**src/rtl/bcd_pkg.sv**
```systemverilog
// Shared types and constants for the binary-to-BCD converter and its display consumer.
package bcd_pkg;

    typedef enum logic {
        IDLE  = 1'b0,
        SHIFT = 1'b1
    } state_e;

    localparam int unsigned BCD_DIGIT_W = 4;
    localparam int unsigned ADJ_THRESH  = 5;
    localparam int unsigned ADJ_ADD     = 3;

    localparam int unsigned IN_W_DEF    = 32;
    localparam int unsigned DIGITS_DEF  = 3;
    localparam int unsigned CNT_W_DEF   = 6;

endpackage

```
**src/rtl/bcd_digit_adjust.sv**
```systemverilog
// Double-dabble digit correction: add 3 to a BCD digit that is 5 or more.
module bcd_digit_adjust
    import bcd_pkg::*;
(
    input  logic [BCD_DIGIT_W-1:0] digit_i,
    output logic [BCD_DIGIT_W-1:0] digit_o
);

    always_comb begin
        digit_o = digit_i;
        if (digit_i >= BCD_DIGIT_W'(ADJ_THRESH)) begin
            digit_o = digit_i + BCD_DIGIT_W'(ADJ_ADD);
        end
    end

endmodule

```
**src/rtl/bin_to_bcd_seq.sv**
```systemverilog
// Iterative shift-add-3 binary-to-BCD converter; one input bit per cycle, result held
// until the next conversion completes.
module bin_to_bcd_seq
    import bcd_pkg::*;
#(
    parameter int unsigned IN_W   = IN_W_DEF,
    parameter int unsigned DIGITS = DIGITS_DEF,
    parameter int unsigned CNT_W  = CNT_W_DEF
) (
    input  logic                          clock,
    input  logic                          reset,
    input  logic                          in_valid,
    input  logic [IN_W-1:0]               in_data,
    output logic                          in_ready,
    output logic [BCD_DIGIT_W*DIGITS-1:0] bcd_out,
    output logic                          out_valid,
    output logic                          overflow,
    output logic                          busy
);

    localparam int unsigned BCD_W = BCD_DIGIT_W * DIGITS;

    state_e             state_q, state_d;
    logic [IN_W-1:0]    shift_q, shift_d;
    logic [BCD_W-1:0]   work_q, work_d;
    logic               ovf_acc_q, ovf_acc_d;
    logic [CNT_W-1:0]   cnt_q, cnt_d;
    logic [BCD_W-1:0]   bcd_q, bcd_d;
    logic               overflow_q, overflow_d;
    logic               out_valid_q, out_valid_d;

    logic [BCD_W-1:0]   work_adj;
    logic [BCD_W-1:0]   work_shl;
    logic               carry;

    for (genvar g = 0; g < DIGITS; g++) begin : g_adj
        bcd_digit_adjust u_adj (
            .digit_i (work_q[g*BCD_DIGIT_W +: BCD_DIGIT_W]),
            .digit_o (work_adj[g*BCD_DIGIT_W +: BCD_DIGIT_W])
        );
    end

    // Bit leaving the top digit means the value has a nonzero digit above DIGITS.
    assign carry    = work_adj[BCD_W-1];
    assign work_shl = {work_adj[BCD_W-2:0], shift_q[IN_W-1]};

    always_comb begin
        state_d     = state_q;
        shift_d     = shift_q;
        work_d      = work_q;
        ovf_acc_d   = ovf_acc_q;
        cnt_d       = cnt_q;
        bcd_d       = bcd_q;
        overflow_d  = overflow_q;
        out_valid_d = 1'b0;

        case (state_q)
            IDLE: begin
                if (in_valid) begin
                    shift_d   = in_data;
                    work_d    = '0;
                    ovf_acc_d = 1'b0;
                    cnt_d     = '0;
                    state_d   = SHIFT;
                end
            end
            SHIFT: begin
                work_d    = work_shl;
                shift_d   = {shift_q[IN_W-2:0], 1'b0};
                ovf_acc_d = ovf_acc_q | carry;
                cnt_d     = cnt_q + CNT_W'(1);
                if (cnt_q == CNT_W'(IN_W - 1)) begin
                    bcd_d       = work_shl;
                    overflow_d  = ovf_acc_q | carry;
                    out_valid_d = 1'b1;
                    state_d     = IDLE;
                end
            end
            default: state_d = IDLE;
        endcase
    end

    always_ff @(posedge clock) begin
        if (reset) begin
            state_q     <= IDLE;
            shift_q     <= '0;
            work_q      <= '0;
            ovf_acc_q   <= 1'b0;
            cnt_q       <= '0;
            bcd_q       <= '0;
            overflow_q  <= 1'b0;
            out_valid_q <= 1'b0;
        end else begin
            state_q     <= state_d;
            shift_q     <= shift_d;
            work_q      <= work_d;
            ovf_acc_q   <= ovf_acc_d;
            cnt_q       <= cnt_d;
            bcd_q       <= bcd_d;
            overflow_q  <= overflow_d;
            out_valid_q <= out_valid_d;
        end
    end

    assign in_ready  = (state_q == IDLE);
    assign busy      = (state_q == SHIFT);
    assign bcd_out   = bcd_q;
    assign overflow  = overflow_q;
    assign out_valid = out_valid_q;

endmodule
```
**config.mk**
```make
export PLATFORM = ihp-sg13g2
export DESIGN_NAME = bin_to_bcd_seq
export DESIGN_NICKNAME = d
export VERILOG_FILES = /design/src/rtl/bcd_pkg.sv /design/src/rtl/bcd_digit_adjust.sv /design/src/rtl/bin_to_bcd_seq.sv
export SDC_FILE = /design/constraint.sdc
export NUM_CORES = 1
export LEC_CHECK = 0
export BUFFER_PORTS_ARGS = -buffer_cell sg13g2_buf_2
export CAP_MARGIN = 30
export CORE_MARGIN = 22
export CORE_UTILIZATION = 46
export CTS_BUF_LIST = sg13g2_buf_16
export CTS_CLUSTER_DIAMETER = 50
export DETAILED_ROUTE_END_ITERATION = 10
export PLACE_DENSITY = 0.7
export SYNTH_ARGS = -nofsm -noshare
export SYNTH_HDL_FRONTEND = slang
export SYNTH_SLANG_ARGS = --single-unit
```
**constraint.sdc**
```tcl
create_clock -name clock -period 1.25 [get_ports clock]
set_input_delay 0.25 -clock clock [delete_from_list [all_inputs] [get_ports clock]]
set_output_delay 0.25 -clock clock [all_outputs]
set_load 0.02 [all_outputs]
```
**ihp-sg13g2_excerpts/config.mk**
```make
# From ihp-sg13g2/config.mk (excerpt)
# The design's config.mk overrides what is set with ?=.
export DONT_USE_CELLS += \
sg13g2_lgcp_1 \
sg13g2_sighold \
sg13g2_slgcp_1 \
sg13g2_dfrbp_2
export MIN_ROUTING_LAYER    ?= Metal2
export MAX_ROUTING_LAYER    ?= Metal5
```
**ihp-sg13g2_excerpts/tech.lef**
```lef
# From ihp-sg13g2/lef/sg13g2_tech.lef (excerpt)
LAYER Metal2
  TYPE ROUTING ;
  DIRECTION VERTICAL ;
  PITCH 0.48 ;
  WIDTH 0.20 ;
END Metal2
LAYER Metal3
  TYPE ROUTING ;
  DIRECTION HORIZONTAL ;
  PITCH 0.42 ;
  WIDTH 0.20 ;
END Metal3
LAYER Metal4
  TYPE ROUTING ;
  DIRECTION VERTICAL ;
  PITCH 0.48 ;
  WIDTH 0.20 ;
END Metal4
LAYER Metal5
  TYPE ROUTING ;
  DIRECTION HORIZONTAL ;
  PITCH 0.42 ;
  WIDTH 0.20 ;
END Metal5
# From ihp-sg13g2/lef/sg13g2_stdcell.lef (excerpt)
SITE CoreSite
  CLASS CORE ;
  SIZE 0.48 BY 3.78 ;
END CoreSite
```
**ihp-sg13g2_excerpts/setRC.tcl**
```tcl
# From ihp-sg13g2/setRC.tcl (excerpt)
# kohm/um and pF/um, for estimates until the routed wires are extracted.
set_layer_rc -layer Metal2 -resistance 2.53519E-03 -capacitance 1.69121E-04
set_layer_rc -layer Metal3 -resistance 1.54329E-03 -capacitance 1.82832E-04
set_layer_rc -layer Metal4 -resistance 6.31424E-04 -capacitance 1.66454E-04
set_layer_rc -layer Metal5 -resistance 6.84051E-04 -capacitance 8.57431E-05
set_wire_rc -signal -resistance 2.07259E-03 -capacitance 1.73072E-04
set_wire_rc -clock -resistance 2.48603E-03 -capacitance 1.44812E-04
```
**ihp-sg13g2_excerpts/cells.lib**
```liberty
/* Excerpt of the cell library that the flow read, with its values unchanged. It holds, for a
   selection of cell families, the type with the most total area after synthesis of the first run.
   Some cells of the worst setup path after layout of the first run are included. Delay tables are
   given for some arcs of that path. Other cells, attributes and tables are omitted. */
/* ihp-sg13g2/lib/sg13g2_stdcell_typ_1p20V_25C.lib */
library (sg13g2_stdcell_typ_1p20V_25C) {
  delay_model : table_lookup;
  capacitive_load_unit (1,pf);
  leakage_power_unit : "1pW";
  time_unit : "1ns";
  voltage_unit : "1V";
  nom_temperature : 25;
  nom_voltage : 1.2;
  operating_conditions (sg13g2_stdcell_typ_1p20V_25C) {
    process : 1;
    temperature : 25;
    voltage : 1.2;
  }
  lu_table_template (TIMING_DELAY_7x7ds1) {
    variable_1 : input_net_transition;
    variable_2 : total_output_net_capacitance;
  }
  cell (sg13g2_a21oi_1) {
    area : 9.072;
    cell_leakage_power : 114.477;
    pin (Y) {
      direction : "output";
      function : "!((A1*A2)+B1)";
    }
    pin (A1) {
      direction : "input";
      capacitance : 0.00301392;
    }
    pin (A2) {
      direction : "input";
      capacitance : 0.00304949;
    }
    pin (B1) {
      direction : "input";
      capacitance : 0.00287829;
    }
  }
  cell (sg13g2_dfrbpq_1) {
    area : 48.9888;
    cell_leakage_power : 510.516;
    pin (Q) {
      direction : "output";
      function : "IQ";
      timing () {
        related_pin : "CLK";
        timing_sense : non_unate;
        timing_type : rising_edge;
        cell_rise (TIMING_DELAY_7x7ds1) {
          index_1 ("0.0186, 0.0966, 0.174, 0.3294, 0.6408, 1.263, 2.5074");
          index_2 ("0.001, 0.0234, 0.039, 0.0648, 0.108, 0.18, 0.3");
          values ( \
            "0.156312, 0.221556, 0.264872, 0.336742, 0.456284, 0.655461, 0.98727", \
            "0.193883, 0.259702, 0.303134, 0.374646, 0.494267, 0.693571, 1.02603", \
            "0.219552, 0.28525, 0.328671, 0.400172, 0.519756, 0.718981, 1.05283", \
            "0.258003, 0.323679, 0.367198, 0.438686, 0.558207, 0.75734, 1.0894", \
            "0.313349, 0.378983, 0.422406, 0.494019, 0.613563, 0.812697, 1.14462", \
            "0.389671, 0.455303, 0.498808, 0.570266, 0.689911, 0.889149, 1.22102", \
            "0.492522, 0.55849, 0.601935, 0.673454, 0.793027, 0.992345, 1.32417" \
          );
        }
      }
    }
    pin (CLK) {
      direction : "input";
      capacitance : 0.00276968;
    }
    pin (D) {
      direction : "input";
      capacitance : 0.00141962;
    }
    pin (RESET_B) {
      direction : "input";
      capacitance : 0.00508666;
    }
    ff (IQ,IQN) {
      clear : "RESET_B'";
      clocked_on : "CLK";
      next_state : "D";
    }
  }
  cell (sg13g2_inv_2) {
    area : 7.2576;
    pin (Y) {
      direction : "output";
      function : "!(A)";
      timing () {
        related_pin : "A";
        timing_sense : negative_unate;
        timing_type : combinational;
        cell_fall (TIMING_DELAY_7x7ds1) {
          index_1 ("0.0186, 0.0966, 0.174, 0.3294, 0.6408, 1.263, 2.5074");
          index_2 ("0.001, 0.0468, 0.078, 0.1296, 0.216, 0.36, 0.6");
          values ( \
            "0.0173028, 0.0716669, 0.106156, 0.163123, 0.258475, 0.417396, 0.68226", \
            "0.0342181, 0.117249, 0.15504, 0.213225, 0.308645, 0.46743, 0.732307", \
            "0.0429622, 0.15119, 0.195612, 0.259395, 0.357625, 0.516723, 0.781222", \
            "0.0539328, 0.201876, 0.259013, 0.336465, 0.4471, 0.613105, 0.878538", \
            "0.0687964, 0.27678, 0.354385, 0.456963, 0.594909, 0.787725, 1.07158", \
            "0.0883517, 0.380479, 0.491683, 0.632519, 0.819937, 1.06572, 1.40555", \
            "0.113438, 0.515765, 0.676644, 0.88139, 1.14059, 1.48104, 1.92428" \
          );
        }
      }
    }
    pin (A) {
      direction : "input";
      capacitance : 0.00567488;
    }
  }
  cell (sg13g2_mux2_1) {
    area : 18.144;
    cell_leakage_power : 246.339;
    pin (X) {
      direction : "output";
      function : "(!S*A0)+(S*A1)";
    }
    pin (A0) {
      direction : "input";
      capacitance : 0.00278055;
    }
    pin (A1) {
      direction : "input";
      capacitance : 0.00288461;
    }
    pin (S) {
      direction : "input";
      capacitance : 0.00505031;
    }
  }
  cell (sg13g2_nand2_1) {
    area : 7.2576;
    cell_leakage_power : 81.2456;
    pin (Y) {
      direction : "output";
      function : "!(A*B)";
    }
    pin (A) {
      direction : "input";
      capacitance : 0.00288593;
    }
    pin (B) {
      direction : "input";
      capacitance : 0.00297812;
    }
  }
  cell (sg13g2_o21ai_1) {
    area : 9.072;
    cell_leakage_power : 126.64;
    pin (Y) {
      direction : "output";
      function : "!((A1+A2)*B1)";
    }
    pin (A1) {
      direction : "input";
      capacitance : 0.00337155;
    }
    pin (A2) {
      direction : "input";
      capacitance : 0.0033406;
    }
    pin (B1) {
      direction : "input";
      capacitance : 0.00320963;
    }
  }
}
```
The excerpt's cells in the synthesized netlist of the first run.
Instances and area: dfrbpq_1 (number 66, area of all instances 3233.3 sq um); mux2_1 (number 34, area of all instances 616.9 sq um); nand2_1 (number 81, area of all instances 587.9 sq um); a21oi_1 (number 47, area of all instances 426.4 sq um); o21ai_1 (number 18, area of all instances 163.3 sq um); inv_2 (number 1, area of all instances 7.3 sq um); types not in the excerpt (23) (number 103, area of all instances 1037.6 sq um); total (number 350, area of all instances 6072.6 sq um).

Worst setup path after layout of the first run, arc by arc. Loads are pin plus wire capacitance. Wire resistance can move a delay away from a plain table lookup.

Path type: register -> output. Clock arrival at the launching flip-flop: 0.2082 ns.

Arc by arc: dfrbpq_1 (arc CLK to Q, transitions rise to rise, wire delay to the input 0.0000 ns, slew at the input 0.0229 ns, fanout 4, output load 0.0154 pF, cell delay 0.2002 ns); buf_2 (arc A to X, transitions rise to rise, wire delay to the input 0.0002 ns, slew at the input 0.0706 ns, fanout 8, output load 0.0383 pF, cell delay 0.1383 ns); inv_2 (arc A to Y, transitions rise to fall, wire delay to the input 0.0008 ns, slew at the input 0.0875 ns, fanout 6, output load 0.0284 pF, cell delay 0.0797 ns); buf_2 (arc A to X, transitions fall to fall, wire delay to the input 0.0004 ns, slew at the input 0.0628 ns, fanout 4, output load 0.0214 pF, cell delay 0.1092 ns); buf_2 (arc A to X, transitions fall to fall, wire delay to the input 0.0005 ns, slew at the input 0.0455 ns, fanout 1, output load 0.0258 pF, cell delay 0.1069 ns).

Data arrival time: 0.8447 ns. Required time: 1.0000 ns. Setup slack: 0.1553 ns.

==> results of run 1 <==
==> worst max-delay path, stage by stage, from the launching register on <==
cell and delay (ns):
dfrbpq_1 0.20, buf_2 0.14, inv_2 0.08, buf_2 0.11
buf_2 0.11
==> final cells by class <==
type                    instances  area, um^2  area share, %
tie cells                      66         479           6.02
repair buffers                 90         777           9.76
clock inverters                14        76.2          0.958
flip-flops and latches         66        3230           40.7
clock buffers                  17         771           9.70
multi-input cells             257        2590           32.6
inverters                       4        25.4          0.319
==> Yosys cell counts (2+ instances only) <==
library cell  count  share of area (%)
nand2_1          81                9.7
dfrbpq_1         66                 53
a21oi_1          47                7.0
mux2_1           34                 10
nor2_1           19                2.3
o21ai_1          18                2.7
buf_1            15                1.8
a21oi_2           9                2.2
nand3_1           9                1.3
a22oi_1           6                1.1
nor3_1            6               0.90
nand2b_1          5               0.75
nor3_2            5                1.3
buf_4             3               0.72
inv_1             3               0.27
nand2_2           3               0.54
nor2b_1           3               0.45
or2_1             3               0.45
buf_2             2               0.30
buf_8             2               0.78
nor2_2            2               0.36
xor2_1            2               0.48
==> power by group through the flow <==
stage                     Clock (uW)  Combinational [uW]  Sequential, uW
after floorplan                    0                 189            2980
after global placement             0                 280            2990
after detailed placement           0                 286            2990
after CTS                       2820                 288            2970
after global routing            2920                 327            2970
final                           2780                 292            2970
==> through the flow <==
step	hold slack [ns]	util (%)	cells
final	0.248	61.1	514
after global routing	0.241	61.1	514
after CTS	0.240	61.1	514
after detailed placement	0.280	54.6	483
after global placement	0.278	54.6	483
after floorplan	0.265	-	415
==> registers in the layout, summed over array words and instances, names as in the netlist <==
signal / flops
bcd_out: 12
busy: 1
cnt_q: 6
out_valid: 1
overflow: 1
ovf_acc_q: 1
shift_q: 32
work_q: 12
==> worst min path at each step <==
stage	startpoint	cells after the start	endpoint	slack (ns)
2_1_floorplan	cnt_q[4]	2	cnt_q[4]	0.26
3_3_place_gp	cnt_q[4]	2	cnt_q[4]	0.28
3_5_place_dp	cnt_q[4]	2	cnt_q[4]	0.28
4_1_cts	reset	2	bcd_out[11]	0.24
5_1_grt	reset	2	bcd_out[9]	0.24
6_report	reset	2	bcd_out[9]	0.25
==> placed cells by master (no fill, tap or decap) <==
master / n
inv_1: 16
nand3b_1: 1
nand4_1: 1
nor3_2: 5
tiehi: 66
buf_1: 30
nor2_2: 2
or2_1: 3
nor2b_1: 3
buf_2: 59
or3_2: 1
nand3_1: 9
inv_2: 2
mux2_1: 34
nand2b_1: 5
buf_8: 1
xor2_1: 2
a21oi_1: 47
and2_1: 1
buf_16: 17
o21ai_1: 18
nor3_1: 6
a21oi_2: 9
xnor2_1: 1
nor2_1: 19
dfrbpq_1: 66
nand2_2: 3
a22oi_1: 6
nand2_1: 81
==> routing by layer <==
layer   GRT usage, %  share of wire, %  vias to the layer above  wire length (um)
Metal3          9.23                41                       42              4580
Metal1             -                 -                     1497                 -
Metal2          16.8                56                     1221              6230
Metal5             0              0.28                        -                31
Metal4         0.107               2.4                        2               268
==> cell families after synthesis <==
kind of cell    share of synthesized area (%)
flops                                    53.2
simple gates                             18.9
mux                                      10.2
other cells                             0.120
compound gates                           12.9
xor+xnor                                0.717
buf+inv                                  3.97
==> repair_timing <==
item / in CTS / in global routing
endpoints found under the setup margin: 0 / 2
resized for setup: 0 / 3
setup buffers: 0 / 0
==> reports/qor.txt, run 1 <==
cells on worst reg2reg path - 5
post-route setup slack - 0.155 ns
Area after DPL - 7100 um^2
NetSw - 967 uW
fillers - 706
Slew @ Worst Pin - 0.397 ns
DRC - 0
Fin. Hold Viols - 0
share of the yosys chip area belonging to registers - 53.2%
Crit Path Class - register to primary output
leak pwr - 0.359 uW
Avg Cell Area, Syn - 17.4 um^2
fin crit period - 1.09 ns
H-tree Lvls - 4
Initial Util - 46.7%
peak supply drop - 10100 uV
CP max FO - 8
Die H - 159 um
design area - 7950 um^2
skew final - 0.00386 ns
failing checks - max-fanout violations
Critical Path End - in_ready
gr ovfl total - 0
maximum buffer depth of the clock tree - 2
Synth Instances - 350
Crit. End Element - primary output
area of the mapped netlist - 6070 um^2
fraction of layout cells with a size suffix above 1 - 19.3%
DP Worst Slack - 0.153 ns
antenna violations before repair - 0
Setup TNS - 0 ns
Critical R2R Launch - cnt_q[0]
detailed placement HPWL - 8470 um
TAP cells - 0
Rel. slew slack - 84.2%
vias in the first global route - 2852
Flop pwr share - 49.2%
first drt pass iteration count - 4
Clock Sinks - 66
GRT Util Overall - 6.29%
Final Slew Violations - 0
total power - 6040 uW
Synth Flop Type - dfrbpq_1
outcome - finished, violations left
Routed Antenna Nets - 0
DRT iter0 DRCs - 97
gpl congestion - 0.500
r2r endpoint - bcd_out[6]
Final nets - 537
R2R setup slack - 0.16 ns
switching share of total power - 16.0%
max-fanout violation count - 1
Setup-failing EPs final - 0
Core Area - 13000 um^2
Critical Path AT - 0.84 ns
Final Cycle Share - 87.6%
TritonCTS clock tree - built
Peak Freq - 913 MHz
worst setup path start - busy
Total Routed Length - 11100 um
Hold Path Class - primary input to register
IO Count - 51
cts hold-fix bufs - 0
largest net degree at the start of global routing - 17
PortBufs - 50
clock share of power - 46.0%
max_cap viols - 0
Die Area - 25200 um^2
Seq cells post-synth - 66
CTS root buffer - buf_16
YS warnings - 1
worst path required time - 1.00 ns
Syn-to-layout area delta - 31.0%
Int Pwr - 5070 uW
Critical Path Start Type - register
drt wl/cell - 21.6 um
TritonCTS Buffers - 17
Clock Latency Late Sink - 0.21 ns
Cell Pwr Density - 759 nW/um^2
first-pass GRT wire length - 17900 um
Die X - 159 um
Yosys cell types - 29
FP Rows - 30
# diodes - 0
Vias/cell - 5.37
Clock transition at path regs - 0.02 ns
via count - 2762
combinational power share - 4.8%
unrepaired setup endpoints after global routing - no
Power figures use the tool's default switching activity.
==> run 2, diff against run 1 <==
--- a/config.mk
+++ b/config.mk
@@ -7,12 +7,14 @@
 export LEC_CHECK = 0
 export BUFFER_PORTS_ARGS = -buffer_cell sg13g2_buf_2
 export CAP_MARGIN = 30
+export CORE_ASPECT_RATIO = 2
 export CORE_MARGIN = 22
 export CORE_UTILIZATION = 46
 export CTS_BUF_LIST = sg13g2_buf_16
 export CTS_CLUSTER_DIAMETER = 50
 export DETAILED_ROUTE_END_ITERATION = 10
-export PLACE_DENSITY = 0.7
+export PLACE_DENSITY = 0.69
 export SYNTH_ARGS = -nofsm -noshare
 export SYNTH_HDL_FRONTEND = slang
+export SYNTH_HIERARCHICAL = 1
 export SYNTH_SLANG_ARGS = --single-unit
==> run 2 against run 1 <==
  * The flow still finishes with violations (max-fanout violations)
  * Register-to-register slack got worse by 0.05 ns
  * First-iteration DRC count grew 65%
  * Critical path depth is 1 lower
  * Clock power is essentially flat
  * Setup slack got worse by 0.058 ns
  * Sequential share of layout area shrank 1.4 points
==> reports/qor.txt, run 2 <==
outcome - finished, violations left (unchanged)
failing checks - max-fanout violations (unchanged)
Core Area - 13500 um^2 (was 13000 um^2)
cell taking the most area after synthesis - dfrbpq_1 (unchanged)
first drt pass iteration count - 4 (unchanged)
Clock Latency Late Sink - 0.21 ns (about the same)
YS warnings - 6 (was 1)
final instance count without filler cells - 541 (was 514)
H-tree Lvls - 4 (unchanged)
max_cap viols - 0 (unchanged)
gr ovfl total - 0 (unchanged)
detailed placement HPWL - 9660 um (was 8470 um)
post_cts resized - 0 (unchanged)
CP peak stage delay - 0.22 ns (was 0.20 ns)
maximum buffer depth of the clock tree - 2 (unchanged)
PortBufs - 50 (unchanged)
Setup-failing EPs final - 0 (unchanged)
Die X - 127 um (was 159 um)
Slew @ Worst Pin - 0.346 ns (was 0.397 ns)
Rel. slew slack - 86.2% (was 84.2%)
Final nets - 564 (was 537)
cell with the most instances after synthesis - nand2_1 (unchanged)
Die Area - 26800 um^2 (was 25200 um^2)
Compound-Gate Fraction of Synth Area - 13.6% (was 12.9%)
Critical Path Start Type - register (unchanged)
Peak Freq - 867 MHz (was 913 MHz)
most frequent cells in the layout - nand2_1, dfrbpq_1, tiehi, a21oi_1, buf_2 (was nand2_1, dfrbpq_1, tiehi, buf_2, a21oi_1)
Total Routed Length - 12300 um (was 11100 um)
Final Slew Violations - 0 (unchanged)
mux share of post-synthesis cell area - 10.6% (was 10.2%)
Clock Sinks - 66 (unchanged)
vias in the first global route - 3050 (was 2852)
Seq cells post-synth - 66 (unchanged)
fillers - 700 (was 706)
Critical Path AT - 0.90 ns (was 0.84 ns)
worst path required time - 1.00 ns (about the same)
Critical R2R Launch - cnt_q[1] (was cnt_q[0])
# diodes - 0 (unchanged)
Setup TNS - 0 ns (unchanged)
area of the mapped netlist - 6380 um^2 (was 6070 um^2)
Clock transition at path regs - 0.02 ns (about the same)
Reg with most FFs - shift_q (unchanged)
TritonCTS clock tree - built (unchanged)
most common library cell in the layout ignoring fill and taps - nand2_1 (unchanged)
Largest register FFs - 32 (unchanged)
GRT Util Overall - 6.69% (was 6.29%)
skew final - 0.00409 ns (was 0.00386 ns)
FP Rows - 43 (was 30)
TAP cells - 0 (unchanged)
unrepaired setup endpoints after global routing - no (unchanged)
post-synth top area share - 50.7% (was 53.2%)
cts hold-fix bufs - 0 (unchanged)
leak pwr - 0.380 uW (was 0.359 uW)
DRC - 0 (unchanged)
Hold Path Class - primary input to register (unchanged)
Synth Instances - 380 (was 350)
Vias/cell - 5.55 (was 5.37)
peak supply drop - 7280 uV (was 10100 uV)
Reg area - 3230 um^2 (unchanged)
Syn-to-layout area delta - 29.0% (was 31.0%)
Yosys cell types - 28 (was 29)
Hold WS - 0.206 ns (was 0.248 ns)
Avg Cell Area, Syn - 16.8 um^2 (was 17.4 um^2)
slowest stage cell, crit path - dfrbpq_1 (unchanged)
Final Util - 60.9% (was 61.1%)
Cell Pwr Density - 735 nW/um^2 (was 759 nW/um^2)
IO Count - 51 (unchanged)
CTS root buffer - buf_16 (unchanged)
worst setup path start - busy (unchanged)
drt wl/cell - 22.8 um (was 21.6 um)
total power - 6050 uW (was 6040 uW)
Crit Path Class - register to primary output (unchanged)
top cells by area, synth - dfrbpq_1, mux2_1, a21oi_1 (was dfrbpq_1, mux2_1, nand2_1)
Inst Count DP - 510 (was 483)
Synth Flop Type - dfrbpq_1 (unchanged)
antenna violations before repair - 0 (unchanged)
Synth top cells by count - nand2_1, dfrbpq_1, a21oi_1 (unchanged)
Final Cycle Share - 92.2% (was 87.6%)
Die H - 211 um (was 159 um)
Crit. End Element - primary output (unchanged)
XOR/XNOR share of the synthesized area - 0.683% (was 0.717%)
fin crit period - 1.15 ns (was 1.09 ns)
crit path cell chain - inv_1 > buf_4 > buf_2 (was buf_2 > inv_2 > buf_2 > buf_2)
TritonCTS Buffers - 17 (unchanged)
multi-input combinational cell area - 2760 um^2 (was 2590 um^2)
gpl congestion - 0.500 (about the same)
CP max FO - 8 (unchanged)
fraction of layout cells with a size suffix above 1 - 15.9% (was 19.3%)
first-pass GRT wire length - 19700 um (was 17900 um)
Initial Util - 47.3% (was 46.7%)
via count - 3000 (was 2762)
Fin. Hold Viols - 0 (unchanged)
post-CTS setup buffers - 0 (unchanged)
share of the yosys chip area belonging to registers - 50.7% (was 53.2%)
Routed Antenna Nets - 0 (unchanged)
largest net degree at the start of global routing - 17 (unchanged)
simple-gate share of the synthesized area - 18.3% (was 18.9%)
max-fanout violation count - 1 (unchanged)
DRT iter0 DRCs - 160 (was 97)
hold_sp - reset (unchanged)
combinational family with the most area after synthesis - simple AND/OR/NAND/NOR gates (unchanged)
run 2: final cells by class:
cell class,count,share of cell area (%)
flip-flops and latches,66,39.3
multi-input cells,273,33.5
repair buffers,97,10.5
clock buffers,17,9.37
tie cells,66,5.82
clock inverters,14,0.926
inverters,8,0.529
run 2: per-layer routing:
metal / vias to the layer above / part of all wire, % / wire, um / GRT usage [%]
Metal1: 1610 / - / - / -
Metal2: 1324 / 60 / 7430 / 19.7
Metal3: 66 / 36 / 4410 / 8.18
Metal4: 0 / 3.9 / 476 / 0.225
Metal5: - / 0 / 0 / 0
run 2: cell families (layout without fill, tap and decap cells):
family | Yosys count | after routing
AOI/OAI and AO/OA | 92 | 92
xor gates and xnor gates | 3 | 3
buffers and inverters | 40 | 136
DFF | 66 | 66
muxes | 37 | 37
other | 1 | 66
and+or+nand+nor | 141 | 141
run 2: metrics by stage:
step                area, um^2  worst slack, ns
floorplan                 6850            0.286
global placement          7380            0.132
detailed placement        7380            0.131
CTS                       8230           0.0860
global route              8230           0.0150
finish                    8230           0.0972
run 2: worst max-delay path: cells and delay by family (launching register included):
kind | cells | cell delay [ns]
buffers and inverters | 3 | 0.47
flip-flops | 1 | 0.22
run 2: where the power goes:
part	total (uW)	switching, uW	internal [uW]
clock network	2770	782	1990
logic	302	161	141
registers	2970	25.8	2950
total	6050	969	5080
run 2: worst paths after layout:
| path | cells past startpoint | slack, ns | endpoint |
|---|---|---|---|
| worst max register to register | 4 | 0.11 | bcd_out[1] |
| worst min-delay path | 2 | 0.21 | work_q[1] |
| worst min register to register | 2 | 0.29 | shift_q[9] |
| worst max-delay path | 3 | 0.1 | in_ready |
